<file path="src/rtl/alu_pkg.sv">
// Shared opcode and state encodings for the sequential ALU and its multiplier.
// The opcodes 0-5 keep the encoding used by the original combinational ALU.
package alu_pkg;

    localparam logic [2:0] OP_ADD  = 3'd0;
    localparam logic [2:0] OP_SUB  = 3'd1;
    localparam logic [2:0] OP_PASS = 3'd2;
    localparam logic [2:0] OP_ZER  = 3'd3;
    localparam logic [2:0] OP_MUL  = 3'd4;
    localparam logic [2:0] OP_SHL  = 3'd5;
    localparam logic [2:0] OP_MAC  = 3'd6;
    localparam logic [2:0] OP_ACLR = 3'd7;

    typedef enum logic [1:0] {
        S_IDLE = 2'd0,
        S_MRUN = 2'd1,
        S_FIN  = 2'd2
    } state_t;

endpackage

</file>
<file path="src/rtl/seq_mul.sv">
// Iterative shift-add unsigned multiplier: one partial product per cycle,
// WIDTH steps after start, full 2*WIDTH product held until the next start.
module seq_mul #(
    parameter int WIDTH = 16
) (
    input  logic                 clk,
    input  logic                 rst_n,
    input  logic                 start,
    input  logic [WIDTH-1:0]     a,
    input  logic [WIDTH-1:0]     b,
    output logic                 done,
    output logic [2*WIDTH-1:0]   product
);

    localparam int CW = $clog2(WIDTH + 1);

    logic [2*WIDTH-1:0] mcand_reg;
    logic [WIDTH-1:0]   mplier_reg;
    logic [2*WIDTH-1:0] product_reg;
    logic [CW-1:0]      count_reg;

    // The multiplicand is pre-shifted one place per step, so at each step it
    // already equals multiplicand << (WIDTH - count).
    always_ff @(posedge clk or negedge rst_n) begin
        if (!rst_n) begin
            mcand_reg   <= '0;
            mplier_reg  <= '0;
            product_reg <= '0;
            count_reg   <= '0;
        end else if (start) begin
            mcand_reg   <= {{WIDTH{1'b0}}, a};
            mplier_reg  <= b;
            product_reg <= '0;
            count_reg   <= CW'(WIDTH);
        end else if (count_reg != '0) begin
            if (mplier_reg[0]) begin
                product_reg <= product_reg + mcand_reg;
            end
            mcand_reg  <= mcand_reg << 1;
            mplier_reg <= mplier_reg >> 1;
            count_reg  <= count_reg - CW'(1);
        end
    end

    // Asserted during the final step; the product is complete after this edge.
    assign done    = (count_reg == CW'(1));
    assign product = product_reg;

endmodule

</file>
<file path="src/rtl/alu_seq.sv">
// Multi-cycle ALU with registered result/flags behind valid/ready, an
// iterative multiplier for MUL/MAC and a multiply-accumulate register.
module alu_seq
    import alu_pkg::*;
#(
    parameter int WIDTH     = 16,
    parameter int ACC_WIDTH = 32,
    parameter int SHW       = $clog2(WIDTH)
) (
    input  logic                 clk,
    input  logic                 rst_n,
    input  logic                 in_valid,
    output logic                 in_ready,
    input  logic [2:0]           alu_op,
    input  logic [WIDTH-1:0]     a_bus,
    input  logic [WIDTH-1:0]     b_bus,
    output logic                 out_valid,
    input  logic                 out_ready,
    output logic [WIDTH-1:0]     c_bus,
    output logic                 flag_z,
    output logic                 flag_c,
    output logic [ACC_WIDTH-1:0] acc_out
);

    localparam logic [WIDTH-1:0] WIDTH_W = WIDTH[WIDTH-1:0];

    state_t               state_reg;
    logic [2:0]           op_reg;
    logic [WIDTH-1:0]     c_reg;
    logic                 z_reg;
    logic                 cf_reg;
    logic                 out_valid_reg;
    logic [ACC_WIDTH-1:0] acc_reg;

    logic                 accept;
    logic                 consume;
    logic                 is_long;
    logic                 mul_done;
    logic [2*WIDTH-1:0]   mul_product;

    logic [WIDTH:0]       add_full;
    logic [WIDTH:0]       sub_full;
    logic [2*WIDTH-1:0]   shl_full;
    logic [WIDTH-1:0]     short_c;
    logic                 short_cf;

    logic [ACC_WIDTH:0]   mac_sum;
    logic [WIDTH-1:0]     fin_c;
    logic                 fin_cf;

    assign in_ready = (state_reg == S_IDLE) && (!out_valid_reg || out_ready);
    assign accept   = in_valid && in_ready;
    assign consume  = out_valid_reg && out_ready;
    assign is_long  = (alu_op == OP_MUL) || (alu_op == OP_MAC);

    seq_mul #(
        .WIDTH(WIDTH)
    ) u_seq_mul (
        .clk     (clk),
        .rst_n   (rst_n),
        .start   (accept && is_long),
        .a       (a_bus),
        .b       (b_bus),
        .done    (mul_done),
        .product (mul_product)
    );

    assign add_full = {1'b0, a_bus} + {1'b0, b_bus};
    assign sub_full = {1'b0, a_bus} - {1'b0, b_bus};
    assign shl_full = {{WIDTH{1'b0}}, a_bus} << b_bus[SHW-1:0];

    always_comb begin
        short_c  = '0;
        short_cf = 1'b0;
        case (alu_op)
            OP_ADD: begin
                short_c  = add_full[WIDTH-1:0];
                short_cf = add_full[WIDTH];
            end
            OP_SUB: begin
                short_c  = sub_full[WIDTH-1:0];
                short_cf = sub_full[WIDTH];
            end
            OP_PASS: short_c = b_bus;
            OP_SHL: begin
                // Shifting by WIDTH or more pushes every set bit of A out.
                if (b_bus >= WIDTH_W) begin
                    short_cf = |a_bus;
                end else begin
                    short_c  = shl_full[WIDTH-1:0];
                    short_cf = |shl_full[2*WIDTH-1:WIDTH];
                end
            end
            default: begin
                short_c  = '0;
                short_cf = 1'b0;
            end
        endcase
    end

    assign mac_sum = {1'b0, acc_reg}
                   + {{(ACC_WIDTH + 1 - 2*WIDTH){1'b0}}, mul_product};
    assign fin_c   = (op_reg == OP_MAC) ? mac_sum[WIDTH-1:0] : mul_product[WIDTH-1:0];
    assign fin_cf  = (op_reg == OP_MAC) ? mac_sum[ACC_WIDTH]
                                        : |mul_product[2*WIDTH-1:WIDTH];

    always_ff @(posedge clk or negedge rst_n) begin
        if (!rst_n) begin
            state_reg     <= S_IDLE;
            op_reg        <= '0;
            c_reg         <= '0;
            z_reg         <= 1'b0;
            cf_reg        <= 1'b0;
            out_valid_reg <= 1'b0;
            acc_reg       <= '0;
        end else begin
            // A new result written below overrides this drop.
            if (consume) begin
                out_valid_reg <= 1'b0;
            end
            case (state_reg)
                S_IDLE: begin
                    if (accept) begin
                        op_reg <= alu_op;
                        if (is_long) begin
                            state_reg <= S_MRUN;
                        end else begin
                            c_reg         <= short_c;
                            z_reg         <= (short_c == '0);
                            cf_reg        <= short_cf;
                            out_valid_reg <= 1'b1;
                            if (alu_op == OP_ACLR) begin
                                acc_reg <= '0;
                            end
                        end
                    end
                end
                S_MRUN: begin
                    if (mul_done) begin
                        state_reg <= S_FIN;
                    end
                end
                S_FIN: begin
                    if (!out_valid_reg || out_ready) begin
                        c_reg         <= fin_c;
                        z_reg         <= (fin_c == '0);
                        cf_reg        <= fin_cf;
                        out_valid_reg <= 1'b1;
                        state_reg     <= S_IDLE;
                        if (op_reg == OP_MAC) begin
                            acc_reg <= mac_sum[ACC_WIDTH-1:0];
                        end
                    end
                end
                default: state_reg <= S_IDLE;
            endcase
        end
    end

    assign out_valid = out_valid_reg;
    assign c_bus     = c_reg;
    assign flag_z    = z_reg;
    assign flag_c    = cf_reg;
    assign acc_out   = acc_reg;

endmodule

</file>
<file path="config.mk">
export PLATFORM = asap7
export DESIGN_NAME = alu_seq
export DESIGN_NICKNAME = d
export VERILOG_FILES = /design/src/rtl/alu_pkg.sv /design/src/rtl/seq_mul.sv /design/src/rtl/alu_seq.sv
export SDC_FILE = /design/constraint.sdc
export NUM_CORES = 1
export LEC_CHECK = 0
export ABC_AREA = 1
export BUFFER_PORTS_ARGS = -buffer_cell BUFx2_ASAP7_75t_R
export CAP_MARGIN = 20
export CELL_PAD_IN_SITES_DETAIL_PLACEMENT = 1
export CELL_PAD_IN_SITES_GLOBAL_PLACEMENT = 2
export CORE_MARGIN = 0.75
export CORE_UTILIZATION = 35
export CORNER = WC
export DETAILED_ROUTE_END_ITERATION = 8
export PLACE_DENSITY = 0.76
export SLEW_MARGIN = 20
export SYNTH_ARGS = -nofsm -noshare
export SYNTH_HDL_FRONTEND = slang
export SYNTH_SLANG_ARGS = --single-unit
</file>
<file path="constraint.sdc">
# times in ps, capacitances in fF
create_clock -name clk -period 560 [get_ports clk]
set_input_delay 112 -clock clk [delete_from_list [all_inputs] [get_ports clk]]
set_output_delay 112 -clock clk [all_outputs]
set_load 10 [all_outputs]
</file>
==> out/metrics.csv, run 1 <==
stage,metric,value,unit
layout,multi_input_area,145.2,um2
routing,postRouteAntennaNets,0,
grt,grt_usage,0.1065,
worst_setup_path,cp_max_fo,4,
logic_synthesis,synth.area.top_cells,"DFFASRHQNx1, NAND2x1, NOR2x1, XOR2x2, OAI21x1",
routing,drc_errors,0,
routing,wire_per_inst,2.406,um
clocking,clkSinkCount,141,
worst_setup_path,cp.arrival,653,ps
worst_setup_path,cp_slowest_cell,DFFASRHQNx1,
layout,drive_gt1_frac,0.3638,
run_status,violations,negative setup slack,
layout,diodes,0,
clocking,clockRootBuffer,BUFx8,
power,ir_drop,3.116,mV
logic_synthesis,avgSynthCellArea,0.1174,um2
sta,period_minus_slack,573.0,ps
worst_setup_path,required,640,ps
layout,area_growth_syn_to_layout,19.31,%
power,power_leakage,3004,nW
routing,drtPass1Iterations,4,
layout,fillers,4167,
power,seq_power_share,0.215,
worst_setup_path,cp_slowest_stage_delay,116,ps
grt,grt_pass1_vias,16770,
power,switching_share,0.4578,
floorplan,dieArea,708.9,um2
sta,slew_headroom,0.4304,
clocking,cts_buffer_depth,2,
logic_synthesis,synth_simple_gate_area_share,0.2618,
logic_synthesis,post-synth-top-area-cell,DFFASRHQNx1,
grt,grt_pass1_wl,9338,um
min_path,hp-class,input port to asynchronous set/reset pin,
sta,setup_viol,11,
grt,grt_max_degree,47,
layout,fin_nets,2369,
logic_synthesis,synth.ff_latch_count,141,
logic_synthesis,yosys.area_share.adder,0.01735,
placed_design,hpwl,5186,um
placed_design,placed_area,253.1,um2
logic_synthesis,syn_area,221.0,um2
sta,hold_viol,0,
logic_synthesis,synth_compound_area_frac,0.2867,
routing,vias,18050,
run_status,status,"complete, but fails checks",
layout,regArea,53.45,um2
floorplan,core_area,623.7,um2
clocking,insertion_delay,120,ps
worst_setup_path,path_class,register to register,
logic_synthesis,yosysWarnings,1,
sta,fin_ws,-13.00,ps
logic_synthesis,synthCells,1882,
sta,tightest_slew,182.3,ps
floorplan,row_count,92,
placed_design,gp_congestion,0.6145,
clocking,htreeDepth,4,
grt,overflow,0,
power,finalPower,1.957,mW
routing,via_per_inst,7.024,
placed_design,placedCellCount,2503,
sta,drv_slew,0,
floorplan,die_y,26.63,um
worst_setup_path,cp_top_family,simple AND/OR/NAND/NOR gates,
clocking,cts_tree,built,
worst_setup_path,path_cells,XNOR2x2 -> INVx2 -> NAND2x1 -> NOR2x1 -> NAND2x1 -> NAND2x2 -> AOI21x1 -> BUFx2 -> XOR2x2 -> AOI21x1 -> NAND3x1 -> NOR3x1 -> AOI21x1 -> AOI21x1,
logic_synthesis,synth_comb_area_leader,compound AO/OA/AOI/OAI gates,
routing,routed_wl,6183,um
floorplan,io_pins,91,
sta,fin_skew,12.29,ps
worst_setup_path,endpoint_kind,register,
sta,fin_crit_sh,1.023,
sta,achievable-frequency,1745,MHz
floorplan,die_width,26.63,um
logic_synthesis,ys_seq_area_frac,0.2419,
floorplan,initial_core_util,0.3543,
clocking,path_clk_slew,19,ps
logic_synthesis,async_flop_share,1.000,
sta,rsz0062_at_grt,true,
worst_setup_path,cp_num_buf_inv,2,
logic_synthesis,synth_xor_area_frac,0.08862,
layout,fin_area,263.6,um2
routing,drtIter0Drc,271,
worst_setup_path,cp_common_cell,AOI21x1,
logic_synthesis,synth-main-ff-cell,DFFASRHQNx1,
logic_synthesis,synth_top_area_share,0.2419,
layout,stdcell_count,2570,
power,p_comb_frac,0.634,
power,power_density,7424,nW/um2
worst_setup_path,start_kind,register,
power,clockPowerShare,0.152,
power,switchingPower,0.8959,mW
flow_run,cap_violations,0,
placed_design,io_buffers,90,
clocking,numCtsBuffers,17,
logic_synthesis,ys_types,49,
power,p_int,1.058,mW
-- final cells by class --
cell class,count,area share
clock buffers,20,0.02196
tie cells,141,0.02339
repair buffers,405,0.1213
flip-flops and latches,141,0.2028
inverters,293,0.05011
clock inverters,12,0.003982
multi-input cells,1327,0.5509
well taps,231,0.02555
-- metrics by stage --
| step | worst slack, ps | hold WS [ps] | util | setup TNS [ps] |
|---|---|---|---|---|
| after global routing | -34.51 | 21.73 | 0.4227 | -530.1 |
| final | -13.00 | 26.93 | 0.4227 | -45.46 |
| after floorplan | -54.64 | 77.92 | - | -313.3 |
| after CTS | -24.22 | 22.91 | 0.4184 | -102.4 |
| after detailed placement | -60.17 | 83.75 | 0.4057 | -754.0 |
| after global placement | -53.88 | 80.35 | 0.4057 | -629.6 |
-- path summary, 6_finish.rpt --
check	end	slack [ps]	depth (start not counted)	start
setup / recovery	flag_z	-13	14	u_seq_mul.product[3]
hold / removal	u_seq_mul.mcand_reg[28]	27	2	rst_n
setup reg to reg	flag_z	-13	14	u_seq_mul.product[3]
hold reg to reg	u_seq_mul.count_reg[4]	83	1	u_seq_mul.count_reg[4]
max in group asynchronous	u_seq_mul.mcand_reg[7]	369	3	rst_n
min in group clk	state_reg[1]	49	3	out_ready
-- Yosys cell counts, drive strengths merged (34+ instances only) --
| cell | n |
|---|---|
| NAND2 | 186 |
| AOI21 | 115 |
| AND3 | 37 |
| OA21 | 52 |
| AND2 | 145 |
| XOR2 | 94 |
| INV | 293 |
| NOR2 | 182 |
| OAI22 | 34 |
| AO21 | 117 |
| BUF | 120 |
| OAI21 | 128 |
| DFFASRHQN | 141 |
-- repair_timing --
item                                    in CTS  in global routing
resized for setup                           12                 26
pin swaps                                   28                 66
hold endpoints to repair                    19                  0
endpoints found under the setup margin      27                 35
setup buffers                               10                 25
hold buffers                                 1                  0
-- layer usage --
| metal | up-vias | wire length, um | global-route usage |
|---|---|---|---|
| M1 | 6859 | - | - |
| M5 | 0 | 115 | 0.02179 |
| M2 | 10350 | 2571 | 0.2571 |
| M4 | 81 | 395 | 0.01646 |
| M7 | - | 0 | 0 |
| M3 | 766 | 3100 | 0.2205 |
| M6 | 0 | 0 | 0 |
-- cells by family after synthesis --
| kind of cell | after synthesis |
|---|---|
| AND/OR/NAND/NOR | 626 |
| buffers and inverters | 413 |
| XOR/XNOR | 122 |
| flip-flops | 141 |
| AO/OA/AOI/OAI | 552 |
| adder cells (fa/ha/maj) | 27 |
| other | 1 |
-- power by group through the flow --
stage	Clock [mW]	Sequential, mW	Combinational [mW]
2_1_floorplan	0	0.391	1.03
3_3_place_gp	0	0.421	1.20
3_5_place_dp	0	0.423	1.21
4_1_cts	0.301	0.420	1.22
5_1_grt	0.310	0.427	1.30
6_report	0.297	0.420	1.24
-- layout by cell type (no fill, tap or decap), types with 115 or more instances in the layout --
cell           n
NOR2x1       172
BUFx2        335
DFFASRHQNx1  141
AOI21x1      115
TIEHIx1      141
AO21x1       117
INVx1        272
NAND2x1      175
OAI21x1      128
AND2x2       139
Power figures use the tool's default switching activity.
==> run 2, diff against run 1 <==
--- a/config.mk
+++ b/config.mk
@@ -14,7 +14,7 @@
 export CORE_UTILIZATION = 35
 export CORNER = WC
 export DETAILED_ROUTE_END_ITERATION = 8
-export PLACE_DENSITY = 0.76
+export PLACE_DENSITY = 0.74
 export SLEW_MARGIN = 20
 export SYNTH_ARGS = -nofsm -noshare
 export SYNTH_HDL_FRONTEND = slang
==> constraint.sdc (replaced) <==
# times in ps, capacitances in fF
create_clock -name clk -period 700 [get_ports clk]
set_input_delay 140 -clock clk [delete_from_list [all_inputs] [get_ports clk]]
set_output_delay 140 -clock clk [all_outputs]
set_load 10 [all_outputs]
==> out/metrics.csv, run 2 (synthesis gave the netlist of run 1 again) <==
stage,metric,value,unit,change
routing,drtPass1Iterations,4,,unchanged
worst_setup_path,r2r_cells,13,,was 14
placed_design,gp_congestion,0.6044,,was 0.6145
worst_setup_path,endpoint_kind,register,,unchanged
floorplan,initial_core_util,0.3543,,unchanged
routing,routed_wl,5989,um,was 6183 um
power,p_comb_frac,0.603,,was 0.634
sta,fin_skew,12.15,ps,was 12.29 ps
worst_setup_path,startpoint,acc_out[2],,was u_seq_mul.product[3]
floorplan,core_area,623.7,um2,unchanged
sta,slew_headroom,0.3554,,was 0.4304
flow_run,cap_violations,0,,unchanged
clocking,cts_hold_buffers,0,,was 1
clocking,clkSinkCount,141,,unchanged
grt,grt_pass1_wl,8952,um,was 9338 um
floorplan,die_width,26.63,um,unchanged
sta,drv_slew,0,,unchanged
clocking,cts_buffer_depth,2,,unchanged
floorplan,dieArea,708.9,um2,unchanged
power,clockPowerShare,0.162,,was 0.152
power,p_int,0.7847,mW,was 1.058 mW
worst_setup_path,cp_max_fo,7,,was 4
layout,final_common_cell,INVx1,,was BUFx2
clocking,clockRootBuffer,BUFx8,,unchanged
worst_setup_path,r2r-start,acc_out[2],,was u_seq_mul.product[3]
floorplan,row_count,92,,unchanged
sta,tightest_slew,206.3,ps,was 182.3 ps
worst_setup_path,start_kind,register,,unchanged
floorplan,die_y,26.63,um,unchanged
sta,rsz0062_at_grt,false,,was true
clocking,numCtsBuffers,17,,unchanged
sta,hold_viol,0,,unchanged
worst_setup_path,r2r_end,flag_z,,unchanged
clocking,htreeDepth,4,,unchanged
sta,achievable-frequency,1549,MHz,was 1745 MHz
min_path,hp-class,input port to asynchronous set/reset pin,,unchanged
placed_design,io_buffers,90,,unchanged
sta,hold-worst-slack,32.44,ps,was 26.93 ps
sta,fin_crit_sh,0.9225,,was 1.023
worst_setup_path,worstSetupEndpoint,flag_z,,unchanged
routing,drc_errors,0,,unchanged
routing,postRouteAntennaNets,0,,unchanged
worst_setup_path,required,780,ps,was 640 ps
clocking,cts_tree,built,,unchanged
layout,area_growth_syn_to_layout,9.489,%,was 19.31%
power,seq_power_share,0.235,,was 0.215
clocking,ctsResizeCount,0,,was 12
clocking,insertion_delay,121,ps,was 120 ps
placed_design,hpwl,4941,um,was 5186 um
power,ir_drop,2.205,mV,was 3.116 mV
layout,diodes,0,,unchanged
layout,fin_nets,2103,,was 2369
routing,via_per_inst,7.298,,was 7.024
grt,grt_usage,0.1033,,was 0.1065
sta,setup_viol,0,,was 11
run_status,status,finished clean,,"was complete, but fails checks"
layout,mostFrequentLayoutCells,"INVx1, NAND2x1, NOR2x1, AND2x2",,"was BUFx2, INVx1, NAND2x1, NOR2x1"
routing,vias,16810,,was 18050
worst_setup_path,rrSetupSlack,54,ps,was -13 ps
grt,grt_max_degree,75,,was 47
sta,fin_ws,54.27,ps,was -13.00 ps
clocking,postCtsSetupBuffers,0,,was 10
power,switchingPower,0.6929,mW,was 0.8959 mW
clocking,path_clk_slew,19,ps,about the same
grt,overflow,0,,unchanged
grt,grt_pass1_vias,15500,,was 16770
power,finalPower,1.480,mW,was 1.957 mW
floorplan,io_pins,91,,unchanged
worst_setup_path,path_class,register to register,,unchanged
power,power_leakage,2569,nW,was 3004 nW
sta,period_minus_slack,645.7,ps,was 573.0 ps
placed_design,place_ws,38.70,ps,was -60.17 ps
routing,wire_per_inst,2.601,um,was 2.406 um
power,power_density,6119,nW/um2,was 7424 nW/um2
sta,setup_tns,0,ps,was -45.46 ps
worst_setup_path,cp.arrival,726,ps,was 653 ps
power,switching_share,0.4681,,was 0.4578
layout,drive_gt1_frac,0.2736,,was 0.3638
routing,drtIter0Drc,288,,was 271
==> run 2: cell types whose count changed in the layout (fill, tap and decap cells not counted), sizes merged <==
cell / change
BUF: -266
INV: -1
==> run 2: routing by layer <==
metal	GRT usage	vias up	wire [um]	share of wire
M1	-	6326	-	-
M2	0.2551	9765	2602	0.43
M3	0.2056	630	2913	0.49
M4	0.02444	86	371	0.062
M5	0.01718	0	102	0.017
M6	0	0	0	0
M7	0	-	0	0
==> run 2: worst max-delay path, stage by stage (launching register included) <==
cell and delay, ps:
DFFASRHQNx1 136, NOR2x1 74, INVx1 35, OAI21x1 39, NAND2x1 40, NAND2x1 34
AOI21x1 32, OAI21x1 26, XOR2x2 54, INVx1 14, AO21x1 49, NOR2x1 26
AOI21x1 25, AOI21x1 21
==> run 2: power groups by stage <==
stage / Clock (mW) / Sequential [mW] / Combinational [mW]
after CTS: 0.244 / 0.348 / 0.896
final: 0.240 / 0.348 / 0.892
after floorplan: 0 / 0.312 / 0.825
after global routing: 0.252 / 0.355 / 0.938
after detailed placement: 0 / 0.351 / 0.893
after global placement: 0 / 0.349 / 0.887
==> run 2: how the worst min path moves through the flow <==
stage / from / end / depth (start not counted)
after global placement: u_seq_mul.count_reg[4] / u_seq_mul.count_reg[4] / 1
after detailed placement: u_seq_mul.count_reg[4] / u_seq_mul.count_reg[4] / 1
final: rst_n / u_seq_mul.mcand_reg[28] / 2
after floorplan: u_seq_mul.count_reg[4] / u_seq_mul.count_reg[4] / 1
after CTS: rst_n / u_seq_mul.mcand_reg[28] / 1
after global routing: rst_n / u_seq_mul.mcand_reg[24] / 2
==> run 2: metrics by stage <==
stage / std cells / util / cell area [um2]
CTS: 2301 / 0.3867 / 241.2
floorplan: 2022 / - / 227.1
global placement: 2270 / 0.3756 / 234.3
detailed placement: 2270 / 0.3756 / 234.3
global route: 2303 / 0.3879 / 241.9
finish: 2303 / 0.3879 / 241.9
==> run 2: final cells by class <==
type | count | area [um2]
fill | 3997 | 381.8
multi-input combinational | 1327 | 144.6
sequential | 141 | 53.45
inverter | 293 | 13.06
timing repair buffer | 139 | 10.98
tap | 231 | 6.736
tie | 141 | 6.167
clock buffer | 20 | 5.890
clock inverter | 11 | 1.021
==> run 3, diff against run 2 <==
--- a/config.mk
+++ b/config.mk
@@ -5,7 +5,6 @@
 export SDC_FILE = /design/constraint.sdc
 export NUM_CORES = 1
 export LEC_CHECK = 0
-export ABC_AREA = 1
 export BUFFER_PORTS_ARGS = -buffer_cell BUFx2_ASAP7_75t_R
 export CAP_MARGIN = 20
 export CELL_PAD_IN_SITES_DETAIL_PLACEMENT = 1
@@ -14,7 +13,7 @@
 export CORE_UTILIZATION = 35
 export CORNER = WC
 export DETAILED_ROUTE_END_ITERATION = 8
-export PLACE_DENSITY = 0.74
+export PLACE_DENSITY = 0.73
 export SLEW_MARGIN = 20
 export SYNTH_ARGS = -nofsm -noshare
 export SYNTH_HDL_FRONTEND = slang
==> out/metrics.csv, run 3 <==
stage,metric,value,unit,change
run_status,status,"complete, but fails checks",,was finished clean
run_status,violations,negative setup slack,,
clocking,htreeDepth,4,,unchanged
floorplan,dieArea,715.6,um2,was 708.9 um2
floorplan,io_pins,91,,unchanged
routing,drc_errors,0,,unchanged
layout,diodes,0,,unchanged
logic_synthesis,async_flop_share,1.000,,unchanged
sta,rsz0062_at_grt,true,,was false
placed_design,hpwl,5311,um,was 4941 um
placed_design,place_ws,-65.24,ps,was 38.70 ps
placed_design,io_buffers,90,,unchanged
layout,final_common_cell,BUFx2,,was INVx1
sta,fin_skew,11.16,ps,was 12.15 ps
sta,setup_viol,4,,was 0
grt,gr-usage-m4,0.02302,,was 0.02444
logic_synthesis,yosysMostFrequentCell,INVx1,,unchanged
floorplan,die_y,26.75,um,was 26.63 um
power,power_leakage,2755,nW,was 2569 nW
sta,achievable-frequency,1403,MHz,was 1549 MHz
clocking,clkSinkCount,141,,unchanged
logic_synthesis,synth_common_cells,"INVx1, NAND2x1, BUFx2, AO21x1, DFFASRHQNx1",,"was INVx1, NAND2x1, NOR2x1, AND2x2, DFFASRHQNx1"
grt,gr-usage-m3,0.2504,,was 0.2056
grt,grt_usage,0.1123,,was 0.1033
sta,drv_slew,0,,unchanged
layout,drive_gt1_frac,0.4749,,was 0.2736
worst_setup_path,startpoint,u_seq_mul.product[0],,was acc_out[2]
logic_synthesis,synth.area.top_cells,"DFFASRHQNx1, XNOR2x2, NAND2x1, OA21x2, AO21x1",,"was DFFASRHQNx1, NAND2x1, NOR2x1, XOR2x2, OAI21x1"
routing,routed_wl,6623,um,was 5989 um
floorplan,die_width,26.75,um,was 26.63 um
logic_synthesis,yosysWarnings,1,,unchanged
clocking,numCtsBuffers,17,,unchanged
routing,wl_m3,3541,um,was 2913 um
worst_setup_path,endpoint_kind,register,,unchanged
power,power_density,7513,nW/um2,was 6119 nW/um2
worst_setup_path,start_kind,register,,unchanged
sta,period_minus_slack,713.0,ps,was 645.7 ps
sta,hold_viol,0,,unchanged
worst_setup_path,r2r-start,u_seq_mul.product[0],,was acc_out[2]
clocking,insertion_delay,121,ps,about the same
layout,final_util,0.4046,,was 0.3879
logic_synthesis,avgSynthCellArea,0.1228,um2,was 0.1174 um2
sta,tightest_slew,228.4,ps,was 206.3 ps
logic_synthesis,ys_types,45,,was 49
floorplan,row_count,93,,was 92
routing,wl_m2,2515,um,was 2602 um
routing,drtPass1Iterations,4,,unchanged
floorplan,core_area,633.2,um2,was 623.7 um2
routing,postRouteAntennaNets,0,,unchanged
routing,via_per_inst,7.687,,was 7.298
sta,hold-worst-slack,38.72,ps,was 32.44 ps
grt,grt.m2_usage,0.2427,,was 0.2551
flow_run,cap_violations,0,,unchanged
grt,grt_max_degree,94,,was 75
logic_synthesis,post-synth-top-area-cell,DFFASRHQNx1,,unchanged
clocking,cts_buffer_depth,2,,unchanged
min_path,hp-class,input port to asynchronous set/reset pin,,unchanged
worst_setup_path,cp_max_fo,7,,unchanged
logic_synthesis,syn_area,223.2,um2,was 221.0 um2
clocking,cts_tree,built,,unchanged
grt,top_usage_layer,M3,,was M2
clocking,path_clk_slew,20,ps,was 19 ps
sta,fin_crit_sh,1.019,,was 0.9225
routing,wire_per_inst,2.779,um,was 2.601 um
floorplan,initial_core_util,0.3524,,was 0.3543
layout,area_growth_syn_to_layout,14.80,%,was 9.489%
power,ir_drop,2.853,mV,was 2.205 mV
power,finalPower,1.925,mW,was 1.480 mW
clocking,clockRootBuffer,BUFx8,,unchanged
sta,fin_ws,-12.96,ps,was 54.27 ps
grt,overflow,0,,unchanged
placed_design,gp_congestion,0.6360,,was 0.6044
grt,grt_pass1_wl,9773,um,was 8952 um
logic_synthesis,synth_top_area_share,0.2395,,was 0.2419
routing,vias,18320,,was 16810
worst_setup_path,required,782,ps,was 780 ps
routing,drtIter0Drc,413,,was 288
logic_synthesis,synth.ff_latch_count,141,,unchanged
routing,route.m4.wl,412,um,was 371 um
grt,grt_pass1_vias,16930,,was 15500
sta,slew_headroom,0.2862,,was 0.3554
sta,setup_tns,-20.07,ps,was 0 ps
logic_synthesis,ys_seq_area_frac,0.2395,,was 0.2419
worst_setup_path,cp.arrival,795,ps,was 726 ps
layout,fin_nets,2181,,was 2103
layout,mostFrequentLayoutCells,"BUFx2, INVx1, NAND2x1, AO21x1",,"was INVx1, NAND2x1, NOR2x1, AND2x2"
logic_synthesis,synth-main-ff-cell,DFFASRHQNx1,,unchanged
logic_synthesis,synthCells,1817,,was 1882
worst_setup_path,path_class,register to register,,unchanged
run 3: cells by family (layout without fill, tap and decap cells):
logic type,after synthesis,after routing,share of synthesized area
AND/OR/NAND/NOR,547,547,0.2241
flip-flops,141,141,0.2395
other,1,141,0.0001960
XOR/XNOR,165,165,0.1186
buffers and inverters,334,527,0.08833
adder cells (fa/ha/maj),76,76,0.04599
AO/OA/AOI/OAI,553,553,0.2833
run 3: path summary, 6_finish.rpt:
kind | end | slack [ps] | cells past startpoint
max | flag_z | -13 | 11
max reg2reg | flag_z | -13 | 11
max in group asynchronous | u_seq_mul.mcand_reg[21] | 451 | 2
min in group clk | u_seq_mul.mplier_reg[7] | 59 | 2
min | u_seq_mul.mplier_reg[4] | 39 | 1
min reg2reg | c_bus[8] | 82 | 1
run 3: metrics by stage:
| stage | instance area [um2] | std cells |
|---|---|---|
| 6_report | 256.2 | 2383 |
| 5_1_grt | 256.2 | 2383 |
| 4_1_cts | 255.8 | 2380 |
| 3_5_place_dp | 248.9 | 2348 |
| 3_3_place_gp | 248.9 | 2348 |
| 2_1_floorplan | 230.4 | 1957 |
run 3: layout make-up:
cell class | count | area (um2)
clock buffer | 23 | 6.109
clock inverter | 8 | 0.6998
fill | 4045 | 377.0
inverter | 176 | 7.815
multi-input combinational | 1341 | 150.2
sequential | 141 | 53.45
tap | 233 | 6.794
tie | 141 | 6.167
timing repair buffer | 320 | 25.00
run 3: power breakdown:
part           switching (mW)  leakage (nW)  internal [mW]
clock                  0.0901           142          0.149
sequential              0.118           316          0.296
combinational           0.625          2300          0.644
run 3: routing by layer:
| metal | vias to the layer above | part of all wire |
|---|---|---|
| M1 | 6749 | - |
| M2 | 10710 | 0.38 |
| M3 | 745 | 0.53 |
| M4 | 114 | 0.062 |
| M5 | 0 | 0.023 |
| M6 | 0 | 0 |
| M7 | - | 0 |
run 3: timing repair:
action | in CTS | in global routing
setup buffers | 1 | 3
endpoints found under the setup margin | 5 | 10
gates resized for setup | 2 | 2
hold buffers | 0 | 0
pin swaps | 2 | 8
run 3: worst max-delay path, cell delays in order (launching register included):
cell	delay (ps)
DFFASRHQNx1	120
BUFx3	58
OA222x2	48
OR3x1	61
OR3x1	55
AND2x2	43
XNOR2x2	52
OA21x2	38
OA211x2	40
AND5x1	60
AND5x1	63
AO221x1	33
